--- config.mk ---
export PLATFORM = ihp-sg13g2
export DESIGN_NAME = dup_tag_cam
export DESIGN_NICKNAME = d
export VERILOG_FILES = /design/src/rtl/dup_tag_cam.sv
export SDC_FILE = /design/constraint.sdc
export NUM_CORES = 1
export LEC_CHECK = 0
export ABC_AREA = 1
export BUFFER_PORTS_ARGS = -buffer_cell sg13g2_buf_4
export CELL_PAD_IN_SITES_DETAIL_PLACEMENT = 0
export CELL_PAD_IN_SITES_GLOBAL_PLACEMENT = 1
export CORE_MARGIN = 20
export CORE_UTILIZATION = 29
export CTS_BUF_LIST = sg13g2_buf_4 sg13g2_buf_8 sg13g2_buf_16
export CTS_CLUSTER_DIAMETER = 120
export DETAILED_ROUTE_END_ITERATION = 12
export HOLD_SLACK_MARGIN = 0.06
export PLACE_DENSITY_LB_ADDON = 0.1
export SETUP_SLACK_MARGIN = 0.05
export SLEW_MARGIN = 20
export SYNTH_ARGS = -nofsm -noshare
export SYNTH_HDL_FRONTEND = slang
export SYNTH_SLANG_ARGS = --single-unit
--- constraint.sdc ---
create_clock -name clk -period 1.01 [get_ports clk]
set_input_delay 0.1515 -clock clk [delete_from_list [all_inputs] [get_ports clk]]
set_output_delay 0.1515 -clock clk [all_outputs]
set_load 0.03 [all_outputs]
--- src/rtl/dup_tag_cam.sv ---
// dup_tag_cam: small registered CAM holding up to DEPTH tags of WIDTH bits.
// Each compare checks cmp_data against every valid tag. The results are
// registered: an active-low match, a per-entry hit vector and the index of the
// lowest-numbered hit. Writes drop values that are already stored. Otherwise
// they fill entries in round-robin order, so the oldest entry is replaced first.
//
// Ports:
//   clk, reset         clock; synchronous active-high reset
//   clr                flush: invalidate all entries
//   wr_en, wr_data     insert request and tag
//   cmp_en, cmp_data   compare request and value
//   match_n            registered, 0 = compare hit a valid entry
//   hit_vec            registered per-entry hit, bit i = entry i
//   hit_idx            registered lowest hit index (0 when no hit)
//   cmp_vld            registered, high one cycle after an accepted compare
//   wr_dup             registered, high one cycle after a dropped duplicate write
//   full, count        occupancy (full decoded from count)
//
// Handshake: there is no backpressure. cmp_en / wr_en are accepted on every
// rising edge where reset is low. cmp_vld qualifies match_n/hit_vec/hit_idx for
// exactly one cycle; those outputs then hold until the next accepted compare.
module dup_tag_cam #(
  parameter int WIDTH = 6,
  parameter int DEPTH = 4,
  localparam int IDXW = $clog2(DEPTH)
) (
  input  logic              clk,
  input  logic              reset,
  input  logic              clr,
  input  logic              wr_en,
  input  logic [WIDTH-1:0]  wr_data,
  input  logic              cmp_en,
  input  logic [WIDTH-1:0]  cmp_data,
  output logic              match_n,
  output logic [DEPTH-1:0]  hit_vec,
  output logic [IDXW-1:0]   hit_idx,
  output logic              cmp_vld,
  output logic              wr_dup,
  output logic              full,
  output logic [IDXW:0]     count
);

  logic [WIDTH-1:0] tag_q [DEPTH];
  logic [WIDTH-1:0] tag_d [DEPTH];
  logic [DEPTH-1:0] valid_q, valid_d;
  logic [IDXW-1:0]  wp_q, wp_d;
  logic [IDXW:0]    count_q, count_d;
  logic             match_n_q, match_n_d;
  logic [DEPTH-1:0] hit_vec_q, hit_vec_d;
  logic [IDXW-1:0]  hit_idx_q, hit_idx_d;
  logic             cmp_vld_q, cmp_vld_d;
  logic             wr_dup_q, wr_dup_d;

  // Both comparators use pre-update state. A compare issued in the same cycle
  // as a write or clear therefore sees the old contents. The valid qualifier
  // keeps stale tags in flushed entries from matching.
  logic [DEPTH-1:0] eq_cmp;
  logic [DEPTH-1:0] eq_wr;

  always_comb begin
    for (int i = 0; i < DEPTH; i++) begin
      eq_cmp[i] = valid_q[i] & (&(tag_q[i] ~^ cmp_data));
      eq_wr[i]  = valid_q[i] & (&(tag_q[i] ~^ wr_data));
    end
  end

  always_comb begin
    tag_d     = tag_q;
    valid_d   = valid_q;
    wp_d      = wp_q;
    count_d   = count_q;
    match_n_d = match_n_q;
    hit_vec_d = hit_vec_q;
    hit_idx_d = hit_idx_q;
    cmp_vld_d = cmp_en;
    wr_dup_d  = 1'b0;

    if (cmp_en) begin
      hit_vec_d = eq_cmp;
      match_n_d = ~|eq_cmp;
      hit_idx_d = '0;
      // Scan downward so that the lowest-numbered hit is the one kept.
      for (int i = DEPTH - 1; i >= 0; i--) begin
        if (eq_cmp[i]) hit_idx_d = IDXW'(i);
      end
    end

    if (clr) begin
      valid_d = '0;
      wp_d    = '0;
      count_d = '0;
    end else if (wr_en) begin
      if (|eq_wr) begin
        wr_dup_d = 1'b1;
      end else begin
        tag_d[wp_q]   = wr_data;
        valid_d[wp_q] = 1'b1;
        wp_d          = wp_q + IDXW'(1);  // wraps modulo DEPTH (power of two)
        // When the CAM is full, this overwrites the oldest entry and count holds.
        if (!valid_q[wp_q]) count_d = count_q + (IDXW+1)'(1);
      end
    end
  end

  // Tag storage needs no reset; every use is qualified by valid_q.
  always_ff @(posedge clk) begin
    if (!reset) tag_q <= tag_d;
  end

  always_ff @(posedge clk) begin
    if (reset) begin
      valid_q   <= '0;
      wp_q      <= '0;
      count_q   <= '0;
      match_n_q <= 1'b1;
      hit_vec_q <= '0;
      hit_idx_q <= '0;
      cmp_vld_q <= 1'b0;
      wr_dup_q  <= 1'b0;
    end else begin
      valid_q   <= valid_d;
      wp_q      <= wp_d;
      count_q   <= count_d;
      match_n_q <= match_n_d;
      hit_vec_q <= hit_vec_d;
      hit_idx_q <= hit_idx_d;
      cmp_vld_q <= cmp_vld_d;
      wr_dup_q  <= wr_dup_d;
    end
  end

  assign match_n = match_n_q;
  assign hit_vec = hit_vec_q;
  assign hit_idx = hit_idx_q;
  assign cmp_vld = cmp_vld_q;
  assign wr_dup  = wr_dup_q;
  assign count   = count_q;
  assign full    = (count_q == (IDXW+1)'(DEPTH));

endmodule

==> qor.log <==
qor: status.outcome complete, but fails checks
qor: status.failing_checks negative setup slack
qor: setup_path.worst_r2r_path_cells 11
qor: sta.fin_setup_tns -5241 ps
qor: setup_path.path_delay_family simple AND/OR/NAND/NOR gates
qor: clock_tree.cts_max_level 3
qor: drt.metal3WireLength 5029 µm
qor: setup_path.cp-end-kind flip-flop
qor: layout.design_area 0.006387 mm²
qor: floorplan.fp-row-count 32
qor: global_route.grtUsageTotal 0.05631
qor: synth.synth_top_area_share 0.4567
qor: drt.num_vias 2434
qor: synth.synth_largest_area_cell dfrbpq_1
qor: drt.length_of_routed_wiring_on_metal2 5507 µm
qor: drt.drt-initial-drc-count 63
qor: setup_path.startpoint tag_q[12]$_DFFE_PP_
qor: global_route.globalRoute.totalOverflow 0
qor: floorplan.die_area 0.02711 mm²
qor: placed_design.buffer_ports.inserted 29
qor: synth.ys_types 26
qor: sta.achievable_frequency 0.8140 GHz
qor: setup_path.crit_path_max_fanout 6
qor: sta.drv_slew 0
qor: synth.yosysWarnings 1
qor: sta.timing.hold.ws 89.25 ps
qor: setup_path.worst-path-stages 11
qor: clock_tree.clockRootBuffer buf_4
qor: floorplan.area_of_the_core_region 0.01504 mm²
qor: min_path.hold_path.class primary input to flip-flop
qor: clock_tree.insertion_delay 240 ps
qor: placed_design.detailed_place_hpwl 8558 µm
qor: sta.max_fanout_violation_count 0
qor: power_and_ir_drop.power_density_cells 621.6 mW/mm²
qor: synth.syn_avg_cell_area 14.08 µm²
qor: clock_tree.clock-sinks 42
qor: setup_path.critical_path_buf_inv_count 3
qor: sta.tightestPinTransition 143.6 ps
qor: sta.final.period_utilization 1.216
qor: layout.final_cell_mix 68 x nand2_1, 58 x buf_1, 43 x buf_4, 42 x tiehi, 36 x o21ai_1
qor: layout.layout_commonest_cell nand2_1
qor: synth.yosys_register_bits 42
qor: setup_path.crit_arrival 1340 ps
qor: floorplan.die-height 164.6 µm
qor: setup_path.timing_worst_setup_path_type flip-flop to flip-flop
qor: global_route.grt_first_pass_wirelength 16380 µm
qor: floorplan.ios 30
qor: global_route.number_of_global_route_vias_before_repair 2549
qor: synth.share_of_the_yosys_chip_area_belonging_to_registers 0.4567
qor: floorplan.initial_core_util 0.2996
qor: drt.drtAntennaViolNets 0
qor: layout.synthToLayoutAreaGrowth 41.76%
qor: setup_path.crit_path_max_incr_delay 210 ps
qor: setup_path.crit-reg2reg-launch tag_q[12]$_DFFE_PP_
qor: sta.count_of_endpoints_failing_setup_in_the_final_report 37
qor: drt.drt_pass1_iterations 4
qor: layout.nets 501
qor: drt.finalWirelength 10610 µm
qor: synth.netlist_area 0.004505 mm²
qor: clock_tree.cts_made_buffers 9
qor: setup_path.cells_along_the_critical_path nor2b_2 > nor2_2 > nor2b_2 > nand2_2 > nand2_2 > nor2_2 > buf_1 > nand3_1 > buf_4 > buf_8 > o21ai_1
qor: synth.synth_top_cells_by_area dfrbpq_1 46%, nand2_1 12%, o21ai_1 7.2%, xnor2_1 5.8%, nor2_1 4.5%
qor: sta.finalWorstSetupSlack -218.5 ps
qor: setup_path.rrSetupSlack -220 ps
qor: power_and_ir_drop.irDropWorstVdd 10950 µV
qor: sta.final.setup_skew 9.038 ps
qor: synth.postSynthCellCount 320
qor: setup_path.reg2reg_to tag_q[11]$_DFFE_PP_
qor: power_and_ir_drop.leakage 562.3 nW
qor: setup_path.timing.critical_path.required 1120 ps
qor: setup_path.timing.critical_path.slowest_stage_cell dfrbpq_2
qor: clock_tree.ctsLongestPathBuffers 2
qor: sta.fin_crit 1229 ps
qor: setup_path.endpoint tag_q[11]$_DFFE_PP_
qor: global_route.grt_start_max_net_pins 9
qor: drt.routed_wire_length_per_instance 21.74 µm
qor: placed_design.place_congestion 0.4783
qor: global_route.grt_antenna_before_repair 0
qor: clock_tree.path_clk_slew 50 ps
qor: sta.timing_hold_violations_final 0
qor: placed_design.post_dp_cell_area 0.005873 mm²
qor: sta.rsz0062_at_grt yes
qor: layout.post_route_cells_drive_above_1_share 0.2725
qor: drt.routed.top_layer Metal5
qor: layout.antennaDiodeCount 0
qor: setup_path.worstSetupStartpointType flip-flop
qor: drt.via_per_inst 4.988
qor: clock_tree.tritoncts built
qor: drt.wl_metal4 67 µm
qor: sta.timing.slew.headroom 0.9427
qor: job.max_cap_violations 0
qor: floorplan.die_x 164.6 µm
qor: drt.drc 0
qor: floorplan.tap-cell-count 0
[what timing repair did]
| item | 4_1_cts | 5_1_grt |
|---|---|---|
| hold buffers | 0 | 0 |
| resized for setup | 23 | 41 |
| gates cloned | 0 | 0 |
| pin swaps | 6 | 10 |
| hold endpoints to repair | 0 | 0 |
| setup endpoints to repair | 41 | 42 |
| setup buffers | 6 | 3 |
[stage by stage]
| stage | setup WS (ps) | utilization | power (mW) | instances |
|---|---|---|---|---|
| 2_1_floorplan | -73.13 | - | 2.820 | 361 |
| 3_3_place_gp | -290.8 | 0.3906 | 3.120 | 468 |
| 3_5_place_dp | -312.5 | 0.3906 | 3.119 | 468 |
| 4_1_cts | -195.3 | 0.4107 | 3.967 | 486 |
| 5_1_grt | -304.0 | 0.4247 | 4.178 | 488 |
| 6_report | -218.5 | 0.4247 | 3.970 | 488 |
[how the worst min path moves through the flow]
stage	startpoint	end	slack (ps)	depth (start not counted)
after floorplan	reset	hit_idx[0]$_SDFFE_PP0P_	200	1
after global placement	hit_idx[1]$_SDFFE_PP0P_	hit_idx[1]$_SDFFE_PP0P_	290	2
after detailed placement	hit_idx[1]$_SDFFE_PP0P_	hit_idx[1]$_SDFFE_PP0P_	300	2
after CTS	cmp_en	hit_vec[3]$_SDFFE_PP0P_	80	2
after global routing	cmp_en	hit_vec[3]$_SDFFE_PP0P_	60	2
final	cmp_en	hit_vec[3]$_SDFFE_PP0P_	90	2
[area by class of cell]
| cell class | instances | area, µm² |
|---|---|---|
| Clock buffer | 9 | 130.6 |
| Clock inverter | 6 | 32.66 |
| Fill cell | 1004 | 8651 |
| Inverter | 36 | 248.6 |
| Multi-Input combinational cell | 235 | 2243 |
| Sequential cell | 42 | 2081 |
| Tie cell | 42 | 304.8 |
| Timing Repair Buffer | 118 | 1346 |
[cell usage after synthesis (all sizes together)]
master,n
nand3,12
nor2b,12
a22oi,2
nor3,3
nor4,3
nand2,83
dfrbpq,42
o21ai,36
buf,6
inv,36
xor2,6
a21oi,14
xnor2,18
nand3b,1
nand2b,6
nand4,4
nor2,35
tiehi,1
[layer usage]
metal / GRT usage / vias up
Metal2: 0.1334 / 1065
Metal4: 0 / 2
Metal5: 0 / -
Metal1: - / 1347
Metal3: 0.09583 / 20
[logic make-up after synthesis]
group | Yosys count | share of synthesized area
and+or+nand+nor | 159 | 0.2892
buffers and inverters | 42 | 0.06967
DFF | 42 | 0.4567
other | 1 | 0.001611
AOI/OAI and AO/OA | 52 | 0.1055
xor gates and xnor gates | 24 | 0.07733
[state kept, by name, summed over array words and instances, names as in the netlist, 2 cells and up]
signal   cells
hit_idx      2
tag_q       24
wp_q         2
hit_vec      4
valid_q      4
count        3
[where the power goes]
group          switching (mW)  internal [mW]  total [mW]
clock network           0.436          0.346       0.783
registers              0.0770           2.43        2.50
logic                   0.348          0.337       0.685
Note: power is estimated with default switching activity, not from simulation.
